### src/rtl/spi_frame_engine.sv
// SPI mode-0 slave frame engine: snapshots positions at frame start, stages settings, commits atomically.
// Optional MOSI/MISO checksum byte enabled by defining SPI_CHECKSUM_EN.
module spi_frame_engine #(
   parameter int NCH    = 4,
   parameter int PW     = 21,
   parameter int VW     = 12,
   parameter int T      = 5,
   parameter int DOUT_W = 16,
   parameter int DIN_W  = 16
) (
   input  logic                clk,
   input  logic                rst,
   input  logic                sck,
   input  logic                ssel,
   input  logic                mosi,
   output logic                miso,
   input  logic [NCH*PW-1:0]   pos,
   input  logic [DIN_W-1:0]    din,
   input  logic [15:0]         rpm,
   output logic [NCH*VW-1:0]   vel,
   output logic [DOUT_W-1:0]   dout,
   output logic [T-1:0]        dirtime,
   output logic [T-1:0]        steptime,
   output logic [1:0]          tap,
   output logic                spol,
   output logic [NCH-1:0]      dpol,
   output logic [7:0]          pwm,
   output logic                commit_stb,
   output logic                frame_active,
   output logic                err_len,
   output logic                err_sum
);

   localparam int NB = 4*NCH + 8;
   localparam int B  = 4*NCH;
   localparam logic [5:0] NB_C = 6'(NB);
   localparam logic [5:0] B_C  = 6'(B);

   logic [2:0]        sck_q, ssel_q;
   logic              sck_rise, sck_fall, ssel_rise, ssel_fall;
   logic              frame_active_q, active_d;
   logic [3:0]        bit_cnt_q, bit_cnt_d;
   logic [5:0]        byte_cnt_q, byte_cnt_d, byte_cnt_inc;
   logic [7:0]        rx_q, rx_d, rx_byte;
   logic [7:0]        tx_q, tx_d, tx_byte;
   logic [NCH*PW-1:0] snap_q, snap_d, pos_src;
   logic [5:0]        tx_idx, tx_off;
   logic              tx_load;
   logic              wr_en, end_act, len_ok, sum_ok, commit;
   logic [7:0]        ck_byte;
   logic [7:0]        stage_q [NB];
   logic              err_len_q, err_sum_q, commit_stb_q;
   logic [7:0]        seq_q;
   logic [NCH*VW-1:0] vel_q, vel_d;
   logic [NCH-1:0]    dpol_q;
   logic [DOUT_W-1:0] dout_q;
   logic [T-1:0]      dirtime_q, steptime_q;
   logic [1:0]        tap_q;
   logic              spol_q;
   logic [7:0]        pwm_q;
   logic [23:0]       pos_k;

   // Edges are taken from the two oldest stages so both inputs see identical latency.
   assign sck_rise  =  sck_q[1]  & ~sck_q[2];
   assign sck_fall  = ~sck_q[1]  &  sck_q[2];
   assign ssel_rise =  ssel_q[1] & ~ssel_q[2];
   assign ssel_fall = ~ssel_q[1] &  ssel_q[2];

   assign rx_byte      = {rx_q[6:0], mosi};
   assign byte_cnt_inc = (byte_cnt_q == 6'd63) ? 6'd63 : byte_cnt_q + 6'd1;
   assign wr_en        = frame_active_q & ~ssel_fall & sck_rise & (bit_cnt_q == 4'd7);
   assign end_act      = frame_active_q & ssel_rise;
   assign len_ok       = (byte_cnt_q == NB_C) && (bit_cnt_q == 4'd0);
   assign commit       = end_act & len_ok & sum_ok;
   assign pos_src      = ssel_fall ? pos : snap_q;

   always_comb begin
      bit_cnt_d  = bit_cnt_q;
      byte_cnt_d = byte_cnt_q;
      rx_d       = rx_q;
      tx_d       = tx_q;
      snap_d     = snap_q;
      active_d   = frame_active_q;
      tx_idx     = byte_cnt_inc;
      tx_load    = 1'b0;
      if (ssel_fall) begin
         bit_cnt_d  = 4'd0;
         byte_cnt_d = 6'd0;
         active_d   = 1'b1;
         snap_d     = pos;
         tx_idx     = 6'd0;
         tx_load    = 1'b1;
      end else if (frame_active_q) begin
         if (sck_rise && bit_cnt_q != 4'd8) begin
            rx_d      = rx_byte;
            bit_cnt_d = bit_cnt_q + 4'd1;
         end
         if (sck_fall) begin
            if (bit_cnt_q == 4'd8) begin
               bit_cnt_d  = 4'd0;
               byte_cnt_d = byte_cnt_inc;
               tx_load    = 1'b1;
            end else begin
               tx_d = {tx_q[6:0], 1'b0};
            end
         end
         if (ssel_rise) active_d = 1'b0;
      end
      if (tx_load) tx_d = tx_byte;
   end

   always_comb begin
      tx_byte = 8'h00;
      pos_k   = 24'h0;
      tx_off  = tx_idx - B_C;
      if (tx_idx < B_C) begin
         for (int k = 0; k < NCH; k++) begin
            if (tx_idx[5:2] == 4'(k)) pos_k = 24'(pos_src[k*PW +: PW]);
         end
         case (tx_idx[1:0])
            2'd0:    tx_byte = pos_k[7:0];
            2'd1:    tx_byte = pos_k[15:8];
            2'd2:    tx_byte = pos_k[23:16];
            default: tx_byte = 8'h00;
         endcase
      end else if (tx_idx < NB_C) begin
         case (tx_off)
            6'd0:    tx_byte = din[7:0];
            6'd1:    tx_byte = 8'(din >> 8);
            6'd2:    tx_byte = rpm[7:0];
            6'd3:    tx_byte = rpm[15:8];
            6'd4:    tx_byte = {err_len_q, err_sum_q, 6'b0};
            6'd5:    tx_byte = seq_q;
            6'd7:    tx_byte = ck_byte;
            default: tx_byte = 8'h00;
         endcase
      end
   end

   always_ff @(posedge clk) begin
      if (rst) begin
         sck_q          <= '0;
         ssel_q         <= '0;
         frame_active_q <= 1'b0;
         bit_cnt_q      <= '0;
         byte_cnt_q     <= '0;
         rx_q           <= '0;
         tx_q           <= '0;
         snap_q         <= '0;
      end else begin
         sck_q          <= {sck_q[1:0], sck};
         ssel_q         <= {ssel_q[1:0], ssel};
         frame_active_q <= active_d;
         bit_cnt_q      <= bit_cnt_d;
         byte_cnt_q     <= byte_cnt_d;
         rx_q           <= rx_d;
         tx_q           <= tx_d;
         snap_q         <= snap_d;
      end
   end

   genvar gi;
   generate
      for (gi = 0; gi < NB; gi++) begin : g_stage
         always_ff @(posedge clk) begin
            if (rst)
               stage_q[gi] <= 8'h00;
            else if (wr_en && byte_cnt_q == 6'(gi))
               stage_q[gi] <= rx_byte;
         end
      end
      for (gi = 0; gi < NCH; gi++) begin : g_vel
         assign vel_d[gi*VW +: VW] = {stage_q[4*gi+1][VW-9:0], stage_q[4*gi]};
      end
   endgenerate

`ifdef SPI_CHECKSUM_EN
   logic [7:0] rx_sum_q, tx_sum_q;

   // The MISO sum follows the bytes actually loaded, so live din/rpm stay consistent with it.
   always_ff @(posedge clk) begin
      if (rst) begin
         rx_sum_q <= 8'h00;
         tx_sum_q <= 8'h00;
         err_sum_q <= 1'b0;
      end else begin
         if (ssel_fall)
            rx_sum_q <= 8'h00;
         else if (wr_en && byte_cnt_q < NB_C - 6'd1)
            rx_sum_q <= rx_sum_q + rx_byte;
         if (tx_load && tx_idx < NB_C - 6'd1)
            tx_sum_q <= (ssel_fall ? 8'h00 : tx_sum_q) + tx_byte;
         if (end_act)
            err_sum_q <= (byte_cnt_q >= NB_C) && !sum_ok;
      end
   end
   assign sum_ok  = (rx_sum_q == stage_q[NB-1]);
   assign ck_byte = tx_sum_q;
`else
   assign err_sum_q = 1'b0;
   assign sum_ok    = 1'b1;
   assign ck_byte   = 8'h00;
`endif

   always_ff @(posedge clk) begin
      if (rst) begin
         vel_q        <= '0;
         dout_q       <= '0;
         dirtime_q    <= '0;
         steptime_q   <= '0;
         tap_q        <= '0;
         spol_q       <= 1'b0;
         dpol_q       <= '0;
         pwm_q        <= '0;
         seq_q        <= '0;
         err_len_q    <= 1'b0;
         commit_stb_q <= 1'b0;
      end else begin
         commit_stb_q <= commit;
         if (end_act) err_len_q <= ~len_ok;
         if (commit) begin
            vel_q      <= vel_d;
            dout_q     <= {stage_q[B+1][DOUT_W-9:0], stage_q[B]};
            spol_q     <= stage_q[B+2][7];
            dirtime_q  <= stage_q[B+2][T-1:0];
            tap_q      <= stage_q[B+3][7:6];
            steptime_q <= stage_q[B+3][T-1:0];
            pwm_q      <= stage_q[B+4];
            dpol_q     <= stage_q[B+5][NCH-1:0];
            seq_q      <= seq_q + 8'd1;
         end
      end
   end

   assign miso         = tx_q[7];
   assign vel          = vel_q;
   assign dout         = dout_q;
   assign dirtime      = dirtime_q;
   assign steptime     = steptime_q;
   assign tap          = tap_q;
   assign spol         = spol_q;
   assign dpol         = dpol_q;
   assign pwm          = pwm_q;
   assign commit_stb   = commit_stb_q;
   assign frame_active = frame_active_q;
   assign err_len      = err_len_q;
   assign err_sum      = err_sum_q;

endmodule

### config.mk
export PLATFORM = ihp-sg13g2
export DESIGN_NAME = spi_frame_engine
export DESIGN_NICKNAME = d
export VERILOG_FILES = /design/src/rtl/spi_frame_engine.sv
export SDC_FILE = /design/constraint.sdc
export NUM_CORES = 1
export LEC_CHECK = 0
export BUFFER_PORTS_ARGS = -buffer_cell sg13g2_buf_1
export CELL_PAD_IN_SITES_DETAIL_PLACEMENT = 0
export CELL_PAD_IN_SITES_GLOBAL_PLACEMENT = 1
export CORE_ASPECT_RATIO = 2
export CORE_MARGIN = 25
export CORE_UTILIZATION = 50
export CTS_CLUSTER_DIAMETER = 50
export DETAILED_ROUTE_END_ITERATION = 6
export GPL_TIMING_DRIVEN = 0
export PLACE_DENSITY = 0.84
export SLEW_MARGIN = 10
export SYNTH_ARGS = -nofsm -noshare
export SYNTH_HDL_FRONTEND = slang
export SYNTH_SLANG_ARGS = --single-unit
### constraint.sdc
create_clock -name clk -period 4 [get_ports clk]
set_clock_uncertainty 0.2 [all_clocks]
set_input_delay 0.2 -clock clk [delete_from_list [all_inputs] [get_ports clk]]
set_output_delay 0.2 -clock clk [all_outputs]
set_load 0.05 [all_outputs]
==> out/results.txt, run 1 <==
Seq/Total Area, Yosys = 55.3%
Die W = 214 um
final-report max-slew violation count = 0
max-cap viol count = 0
Max Root-Sink Buffers = 3
port bufs = 211
via count = 13500
die height = 378 um
well tap count = 0
critical path startpoint category = register
Max Fclk = 323 MHz
first-pass GRT wire length = 108000 um
crit share post-route = 77.4%
CTS sink count = 304
Internal = 6.02 mW
worst vdd ir = 0.00533 V
# hold bufs at CTS = 82
CTS tree = done
1st-iter DRT viols = 1171
FF+latch count, synth = 304
overall routed net length = 75900 um
core footprint = 53100 um2
CP max FO = 8
initial antenna violation count = 0
Metal4 WL = 10700 um
Fillers = 2645
Synth cell types = 37
gate count of the mapped netlist = 1552
Final Critical Period = 3.09 ns
layout cell share with drive strength beyond 1 = 5.38%
routed vias/inst = 5.86
post-layout util = 66.0%
largest net degree at the start of global routing = 11
GRT overflow = 0
combinational share of power = 3.3%
nets = 2423
vias in the first global route = 13400
Post-CTS Resized = 0
Flop pwr share = 58.7%
worst-skew pair later-pin latency = 0.27 ns
status = finished, final reports clean
Worst-Margin Slew = 0.480 ns
GPL Wtd Cong = 0.599
Final Setup Violations = 0
RSZ-0062 raised after global routing = false
H-tree Lvls = 3
CTS buffer count = 48
Total GRT Usage = 12.4%
CTS root buf = buf_16
Routed Metal2 length = 38800 um
Antenna Nets Post-Route = 0
Syn. warnings = 1
Mapped Area = 26900 um2
Post-synth top flop = dfrbpq_1
DR WL Metal3 = 26200 um
initial cell density of the core = 50.7%
HPWL after detailed placement = 62800 um
Crit Path Category = reg -> reg
switching share of total power = 14.9%
leakage power = 1320 nW
CP Capture Type = register
clock-pin slew on the worst setup and hold paths = 0.02 ns
Sw Pwr = 1.05 mW
Setup Buffers After CTS = 0
Req. time, crit path = 3.94 ns
ant diodes = 0
Residual DRC = 0
share of total power in the clock network = 38.0%
crit path DAT = 3.03 ns
num rows = 86
syn_area_per_cell = 17.3 um2
TNS Setup = 0 ns
WL per Instance = 32.9 um
worst min path class = in -> reg
IO Count = 215
die area = 80900 um2
max-fanout violation count = 0
Slew Limit Headroom = 80.9%
P per Cell Area = 202 nW/um2
first-pass detailed-route iteration total = 5
final count of hold timing violations = 0
P&R area growth vs syn = 30.0%
==> layout by cell type, fill, tap and decap left out, drive strengths merged <==
cell / instances
or2: 10
xnor2: 6
nor2: 57
dlygate4sd3: 82
nand4: 12
tiehi: 304
tielo: 1
and2: 17
nor4: 5
o21ai: 32
a221oi: 21
nor2b: 124
or4: 1
and4: 8
nand2: 376
and3: 3
xor2: 6
nor3: 13
a21o: 6
dfrbpq: 304
inv: 12
nand2b: 17
mux2: 125
nand3b: 4
or3: 4
a22oi: 29
a21oi: 199
nand3: 22
buf: 504
==> metrics by stage <==
step	total power [mW]	instances	instance area, um2	setup slack [ns]	hold slack (ns)
4_1_cts	7.09	2303	35000	0.929	0.00610
6_report	7.08	2304	35000	0.906	0.0422
3_5_place_dp	4.36	2169	31400	0.941	0.0515
3_3_place_gp	4.35	2066	30600	2.05	0.0508
5_1_grt	7.22	2304	35000	0.732	0.00595
2_1_floorplan	4.27	1855	29100	2.31	0.0464
==> sequential cells by signal, indices dropped and copies added (netlist names), 2 cells and up <==
name / flops
rx_q: 7
dpol: 4
pwm: 8
tap: 2
dout: 16
byte_cnt_q: 6
sck_q: 3
seq_q: 8
vel: 48
dirtime: 5
steptime: 5
stage_q: 89
tx_q: 8
ssel_q: 3
bit_cnt_q: 4
snap_q: 84
==> power groups by stage <==
| stage | registers (mW) | logic, mW | clock network, mW |
|---|---|---|---|
| floorplan | 4.18 | 0.0902 | 0 |
| finish | 4.16 | 0.230 | 2.69 |
| global route | 4.16 | 0.253 | 2.81 |
| detailed placement | 4.19 | 0.173 | 0 |
| CTS | 4.16 | 0.222 | 2.71 |
| global placement | 4.19 | 0.155 | 0 |
==> critical path: stages, from the launching register on <==
cell and delay, ns:
dfrbpq_1 0.19, nor2b_1 0.11, buf_4 0.12, buf_1 0.24, buf_2 0.19, buf_1 0.28
buf_2 0.21, buf_1 0.25, buf_2 0.16, buf_1 0.28, buf_2 0.22, buf_1 0.30
nand2_1 0.12, a21oi_1 0.08
==> routing by layer <==
metal   global-route usage [%]  part of all wire [%]  vias up
Metal1                       -                     -     6673
Metal2                    32.4                    51     6139
Metal3                    14.9                    35      638
Metal4                    4.60                    14       56
Metal5                       0                  0.16        -
==> final cells by class <==
cell class,count,area (um2),share of cell area (%)
multi-input cells,1097,10800,30.7
clock inverters,3,25.4,0.0726
clock buffers,49,2220,6.35
flip-flops and latches,304,14900,42.6
inverters,9,49.0,0.140
plain buffers,140,1210,3.46
tie cells,305,2210,6.33
repair buffers,397,3630,10.4
==> cell families (layout without fill, tap and decap cells) <==
kind of cell | after synthesis | in the layout | synth area share, %
AOI/OAI and AO/OA | 287 | 287 | 10.4
and+or+nand+nor | 673 | 673 | 20.5
other | 2 | 305 | 0.0539
buffers and inverters | 149 | 598 | 4.68
xor gates and xnor gates | 12 | 12 | 0.647
muxes | 125 | 125 | 8.43
DFF | 304 | 304 | 55.3
==> Yosys cell counts (6+ instances only) <==
cell / n / area, um2
a21o_1: 6 / 76.2
buf_1: 85 / 617
xor2_1: 6 / 87.1
nand2_1: 375 / 2720
and4_1: 8 / 116
a221oi_1: 21 / 305
a22oi_1: 29 / 315
buf_4: 7 / 102
nand2b_1: 15 / 136
and2_1: 17 / 154
nand4_1: 12 / 131
mux2_1: 125 / 2270
nor2b_1: 123 / 1120
dfrbpq_1: 304 / 14900
xnor2_1: 6 / 87.1
nor3_1: 12 / 109
o21ai_1: 32 / 290
buf_2: 44 / 399
or2_1: 10 / 90.7
a21oi_1: 199 / 1810
nand3_1: 22 / 200
inv_1: 9 / 49.0
nor2_2: 11 / 120
nor2_1: 46 / 334
==> path summary, 6_finish.rpt <==
kind,endpoint,cells past startpoint,from,slack [ns]
setup / recovery,snap_q[83],13,ssel_q[2],0.91
hold / removal,snap_q[70],3,pos[70],0.04
setup reg to reg,snap_q[83],13,ssel_q[2],0.91
hold reg to reg,sck_q[1],1,sck_q[0],0.06
Note: power is estimated with default switching activity, not from simulation.
==> run 2: changes to the inputs <==
--- a/config.mk
+++ b/config.mk
@@ -10,11 +10,11 @@
 export CELL_PAD_IN_SITES_GLOBAL_PLACEMENT = 1
 export CORE_ASPECT_RATIO = 2
 export CORE_MARGIN = 25
-export CORE_UTILIZATION = 50
+export CORE_UTILIZATION = 47
 export CTS_CLUSTER_DIAMETER = 50
 export DETAILED_ROUTE_END_ITERATION = 6
 export GPL_TIMING_DRIVEN = 0
-export PLACE_DENSITY = 0.84
+export PLACE_DENSITY = 0.8
 export SLEW_MARGIN = 10
 export SYNTH_ARGS = -nofsm -noshare
 export SYNTH_HDL_FRONTEND = slang
==> constraint.sdc (replaced) <==
create_clock -name clk -period 3 [get_ports clk]
set_clock_uncertainty 0.2 [all_clocks]
set_input_delay 0.15 -clock clk [delete_from_list [all_inputs] [get_ports clk]]
set_output_delay 0.15 -clock clk [all_outputs]
set_load 0.05 [all_outputs]
==> run 2 against run 1 <==
Effect of this change: worst hold slack worse by 0.0032 ns; register-to-register slack worse by 0.67 ns; flip-flop and latch count stayed put; global-route usage is 0.38 points lower; final area is 0.58% higher; setup slack worse by 0.67 ns; combinational power is 38% higher; total power is 35% higher; via count hardly changed; critical path type unchanged.
==> out/results.txt, run 2 (synthesis results as in run 1) <==
RSZ-0062 raised after global routing = false
Worst-Margin Slew = 0.458 ns (-0.0215 ns)
Largest register FFs = 89 (unchanged)
crit path DAT = 2.70 ns (-0.33 ns)
Metal4 WL = 8970 um (-16%)
die area = 85200 um2 (+5.2%)
ant diodes = 0 (unchanged)
nets = 2431 (+0.33%)
DR WL Metal3 = 27600 um (+5.1%)
core footprint = 56700 um2 (+6.8%)
crit-path cells = nor2b_1 > buf_4 > buf_1 > buf_2 > buf_1 > buf_2 > buf_1 > buf_2 > buf_2 > buf_2 > buf_1 > nand2_1 > a21oi_1
max-cap viol count = 0 (unchanged)
layout cell share with drive strength beyond 1 = 5.45% (+0.066 points)
Antenna Nets Post-Route = 0 (unchanged)
P per Cell Area = 272 nW/um2 (+34%)
Metal4 Resource Use GR = 2.95% (-1.7 points)
die height = 388 um (+2.7%)
CP peak stage delay = 0.29 ns (about the same)
routed vias/inst = 5.84 (-0.31%)
GRT Max-Usage Layer = Metal2
P&R area growth vs syn = 30.7%
CP max-delay cell = buf_1
Largest Register = stage_q
commonest non-fill, non-tap cell in the layout = buf_1
Setup Buffers After CTS = 0 (unchanged)
CTS sink count = 304 (unchanged)
Routed Metal2 length = 40700 um (+4.8%)
overall routed net length = 77400 um (+2.0%)
worst vdd ir = 0.00542 V (+1.7%)
crit share post-route = 92.1% (+15 points)
worst min path class = in -> reg
Final Critical Period = 2.76 ns (-0.332 ns)
cell family with most CP delay = buffers and inverters
via count = 13500 (+0.081%)
1st-iter DRT viols = 1156 (-1.3%)
CP Capture Type = register
vias in the first global route = 13400 (+0.022%)
post-layout util = 62.1% (-3.9 points)
final-report max-slew violation count = 0 (unchanged)
Metal3 Use GR = 14.8% (-0.096 points)
num rows = 89 (+3.5%)
Slew Limit Headroom = 81.7% (+0.86 points)
Max Root-Sink Buffers = 3 (unchanged)
Final Setup Violations = 0 (unchanged)
final count of hold timing violations = 0 (unchanged)
clock-pin slew on the worst setup and hold paths = 0.02 ns (about the same)
critical path startpoint category = register
leakage power = 1530 nW (+16%)
HPWL after detailed placement = 64000 um (+2.0%)
Max Fclk = 362 MHz (+12%)
IO Count = 215 (unchanged)
initial cell density of the core = 47.5% (-3.2 points)
CP max FO = 8 (unchanged)
port bufs = 211 (unchanged)
TNS Setup = 0 ns (unchanged)
first-pass detailed-route iteration total = 5 (unchanged)
max-fanout violation count = 0 (unchanged)
most frequent cells in the layout = buf_1, nand2_1, dfrbpq_1, tiehi, a21oi_1
largest net degree at the start of global routing = 9 (-2)
worst-skew pair later-pin latency = 0.27 ns (about the same)
Total GRT Usage = 12.0% (-0.38 points)
Die W = 219 um (+2.4%)
initial antenna violation count = 1 (+1)
CP dominant cell by count = buf_2
WP buf/inv = 10 (unchanged)
WL per Instance = 33.4 um (+1.6%)
well tap count = 0 (unchanged)
first-pass GRT wire length = 109000 um (+1.4%)
H-tree Lvls = 3 (unchanged)
reg2reg setup slack = 0.24 ns (-0.67 ns)
CTS buffer count = 49 (+2.1%)
GRT overflow = 0 (unchanged)
CTS tree = done
grt Metal2 use = 32.7% (+0.32 points)
Crit Path Category = reg -> reg
status = finished, final reports clean
GPL Wtd Cong = 0.622 (+3.9%)
CTS root buf = buf_16
Req. time, crit path = 2.93 ns (-1.01 ns)
Residual DRC = 0 (unchanged)
-- run 2: final cells by class --
type                            instances  area (um2)
Fill cell                            2947       21500
Buffer                                140        1210
Timing Repair Buffer                  404        3740
Clock inverter                          3        18.1
Tie cell                              305        2210
Clock buffer                           51        2310
Inverter                                9        49.0
Sequential cell                       304       14900
Multi-Input combinational cell       1097       10800
-- run 2: per-stage QoR --
stage	hold WS [ns]	power (mW)	setup slack, ns	std cells	instance area (um2)
2_1_floorplan	0.0401	5.70	1.31	1855	29100
3_3_place_gp	0.0510	5.80	1.04	2066	30600
3_5_place_dp	0.0512	5.82	0.0346	2170	31400
4_1_cts	0.00565	9.58	0.0155	2313	35200
5_1_grt	0.0161	9.76	0.102	2313	35200
6_report	0.0390	9.57	0.238	2313	35200
-- run 2: worst register-to-register path: stages (launching register included) --
cell	delay (ns)
dfrbpq_1	0.19
nor2b_1	0.11
buf_4	0.11
buf_1	0.24
buf_2	0.20
buf_1	0.29
buf_2	0.20
buf_1	0.21
buf_2	0.16
buf_2	0.19
buf_2	0.13
buf_1	0.20
nand2_1	0.11
a21oi_1	0.09
-- run 2: what timing repair did --
item | 4_1_cts | 5_1_grt
hold buffers | 89 | 0
endpoints found under the hold margin | 93 | 0
setup endpoints to repair | 0 | 9
resized for setup | 0 | 2
-- run 2: path summary, 6_finish.rpt --
kind	end	from	cells past startpoint
max	snap_q[42]	ssel_q[2]	13
min	snap_q[77]	pos[77]	3
max reg2reg	snap_q[42]	ssel_q[2]	13
min reg2reg	sck_q[1]	sck_q[0]	1
-- run 2: where the power goes --
part | switching, mW | internal [mW]
clock network | 1.23 | 2.48
registers | 0.0167 | 5.53
logic | 0.188 | 0.129
total | 1.44 | 8.13
-- run 2: layer usage --
| metal | share of wire [%] | vias to the layer above |
|---|---|---|
| Metal1 | - | 6684 |
| Metal2 | 53 | 6191 |
| Metal3 | 36 | 604 |
| Metal4 | 12 | 38 |
| Metal5 | 0.19 | - |
==> run 3: changes to the inputs <==
--- a/config.mk
+++ b/config.mk
@@ -15,6 +15,7 @@
 export DETAILED_ROUTE_END_ITERATION = 6
 export GPL_TIMING_DRIVEN = 0
 export PLACE_DENSITY = 0.8
+export RECOVER_POWER = 25
 export SLEW_MARGIN = 10
 export SYNTH_ARGS = -nofsm -noshare
 export SYNTH_HDL_FRONTEND = slang
==> run 3 against run 2 <==
Effect of this change: worst hold slack about the same; via count about the same; setup slack worse by 0.0019 ns; utilization about the same; register-to-register slack about the same; critical path depth unchanged; sequential power about the same; die area unchanged; critical path type unchanged; critical endpoint unchanged; largest power group unchanged.
==> out/results.txt, run 3 (synthesis results as in run 1) <==
status = finished, final reports clean
via count = 13500 (-0.067%)
CTS buffer count = 49 (unchanged)
Slew Limit Headroom = 81.9% (+0.19 points)
HP Start = pos[77]
WP buf/inv = 10 (unchanged)
worst vdd ir = 0.00542 V (about the same)
Die W = 219 um (unchanged)
crit path DAT = 2.70 ns (about the same)
Routed Metal2 length = 40800 um (+0.15%)
CTS root buf = buf_16
CP max FO = 8 (unchanged)
crit share post-route = 92.1% (about the same)
initial antenna violation count = 1 (unchanged)
Antenna Nets Post-Route = 0 (unchanged)
leakage power = 1530 nW (about the same)
hold depth = 3 (unchanged)
overall routed net length = 77400 um (about the same)
port bufs = 211 (unchanged)
Metal4 WL = 8900 um (-0.71%)
first-pass detailed-route iteration total = 7 (+2)
final count of hold timing violations = 0 (unchanged)
layout cell share with drive strength beyond 1 = 5.40% (-0.043 points)
P&R area growth vs syn = 30.7% (about the same)
switching share of total power = 15.0% (+0.015 points)
most frequent cells in the layout = buf_1, nand2_1, dfrbpq_1, tiehi, a21oi_1
Largest register FFs = 89 (unchanged)
Top Metal Used = Metal5
core footprint = 56700 um2 (unchanged)
commonest non-fill, non-tap cell in the layout = buf_1
H-tree Lvls = 3 (unchanged)
max-fanout violation count = 0 (unchanged)
total power draw = 9.57 mW (about the same)
CP dominant cell by count = buf_2
PnR worst setup slack = 0.236 ns (-0.00190 ns)
Final Setup Violations = 0 (unchanged)
GRT overflow = 0 (unchanged)
Total GRT Usage = 12.0% (unchanged)
num rows = 89 (unchanged)
Setup crit start = ssel_q[2]
worst r2r dst = snap_q[42]
P per Cell Area = 272 nW/um2 (about the same)
CP peak stage delay = 0.29 ns (about the same)
Sw Pwr = 1.44 mW (+0.12%)
RSZ-0062 raised after global routing = false
initial cell density of the core = 47.5% (unchanged)
Final Critical Period = 2.76 ns (+0.00190 ns)
HPWL after detailed placement = 64000 um (unchanged)
Largest Register = stage_q
GPL Wtd Cong = 0.622 (unchanged)
worst min path class = in -> reg
worst r2r src = ssel_q[2]
CP Capture Type = register
Internal = 8.13 mW (about the same)
Flop pwr share = 57.9% (about the same)
worst-skew pair later-pin latency = 0.27 ns (about the same)
Req. time, crit path = 2.93 ns (about the same)
TNS Setup = 0 ns (unchanged)
cell family with most CP delay = buffers and inverters
Hold EP = snap_q[77]
CP max-delay cell = buf_1
Max Root-Sink Buffers = 3 (unchanged)
reg2reg path depth = 13 (unchanged)
vias in the first global route = 13400 (unchanged)
well tap count = 0 (unchanged)
Crit Path Category = reg -> reg
IO Count = 215 (unchanged)
combinational share of power = 3.3% (about the same)
crit-path cells = nor2b_1 > buf_4 > buf_1 > buf_2 > buf_1 > buf_2 > buf_1 > buf_2 > buf_2 > buf_2 > buf_1 > nand2_1 > a21oi_1
first-pass GRT wire length = 109000 um (unchanged)
reg2reg setup slack = 0.24 ns (about the same)
Setup WS pre-CTS = 0.0346 ns (unchanged)
CTS sink count = 304 (unchanged)
1st-iter DRT viols = 1156 (unchanged)
die height = 388 um (unchanged)
ant diodes = 0 (unchanged)
WL per Instance = 33.4 um (about the same)
DR WL Metal3 = 27600 um (about the same)
critical path startpoint category = register
die area = 85200 um2 (unchanged)
Worst-Margin Slew = 0.453 ns (-0.00487 ns)
final-report max-slew violation count = 0 (unchanged)
nets = 2431 (unchanged)
CTS tree = done
clock-pin slew on the worst setup and hold paths = 0.02 ns (about the same)
Residual DRC = 0 (unchanged)
routed vias/inst = 5.84 (about the same)
share of total power in the clock network = 38.8% (about the same)
max-cap viol count = 0 (unchanged)
largest net degree at the start of global routing = 9 (unchanged)
Max Fclk = 362 MHz (about the same)
-- run 3: metal layers --
layer   GRT usage (%)  vias up
Metal4           2.95       38
Metal3           14.8      598
Metal1              -     6684
Metal5              0        -
Metal2           32.7     6188
-- run 3: through the flow --
step | hold slack, ns | util, % | instances | cell area, um2
2_1_floorplan | 0.0401 | - | 1855 | 29100
3_3_place_gp | 0.0510 | 54.1 | 2066 | 30600
3_5_place_dp | 0.0512 | 55.4 | 2170 | 31400
4_1_cts | 0.00565 | 62.1 | 2313 | 35200
5_1_grt | 0.0161 | 62.1 | 2313 | 35200
6_report | 0.0386 | 62.1 | 2313 | 35200
-- run 3: what timing repair did --
action | 4_1_cts | 5_1_grt
endpoints found under the hold margin | 93 | 0
gates resized for setup | 0 | 2
hold buffers | 89 | 0
endpoints found under the setup margin | 0 | 9
setup buffers | 0 | 0
-- run 3: worst min-delay path: cells and delay by family --
family                 cells  cell delay, ns
muxes                      1            0.16
buffers and inverters      1            0.06
and+or+nand+nor            1            0.09
-- run 3: how the worst max path moves through the flow --
stage	slack (ns)	to	cells past startpoint
2_1_floorplan	1.31	stage_q[6][4]	10
3_5_place_dp	0.03	snap_q[72]	13
4_1_cts	0.02	snap_q[74]	13
3_3_place_gp	1.04	tx_q[2]	10
5_1_grt	0.10	snap_q[75]	13
6_report	0.24	snap_q[42]	13
-- run 3: area by class of cell --
type / instances / area (um2)
Clock inverter: 3 / 18.1
Clock buffer: 51 / 2310
Multi-Input combinational cell: 1097 / 10800
Buffer: 140 / 1200
Inverter: 9 / 49.0
Tie cell: 305 / 2210
Timing Repair Buffer: 404 / 3740
Fill cell: 2948 / 21500
Sequential cell: 304 / 14900
-- run 3: power by group through the flow --
stage	Sequential [mW]	Clock, mW	Combinational (mW)
final	5.54	3.71	0.317
after global placement	5.59	0	0.212
after global routing	5.54	3.87	0.348
after detailed placement	5.59	0	0.235
after CTS	5.54	3.73	0.306
after floorplan	5.58	0	0.120
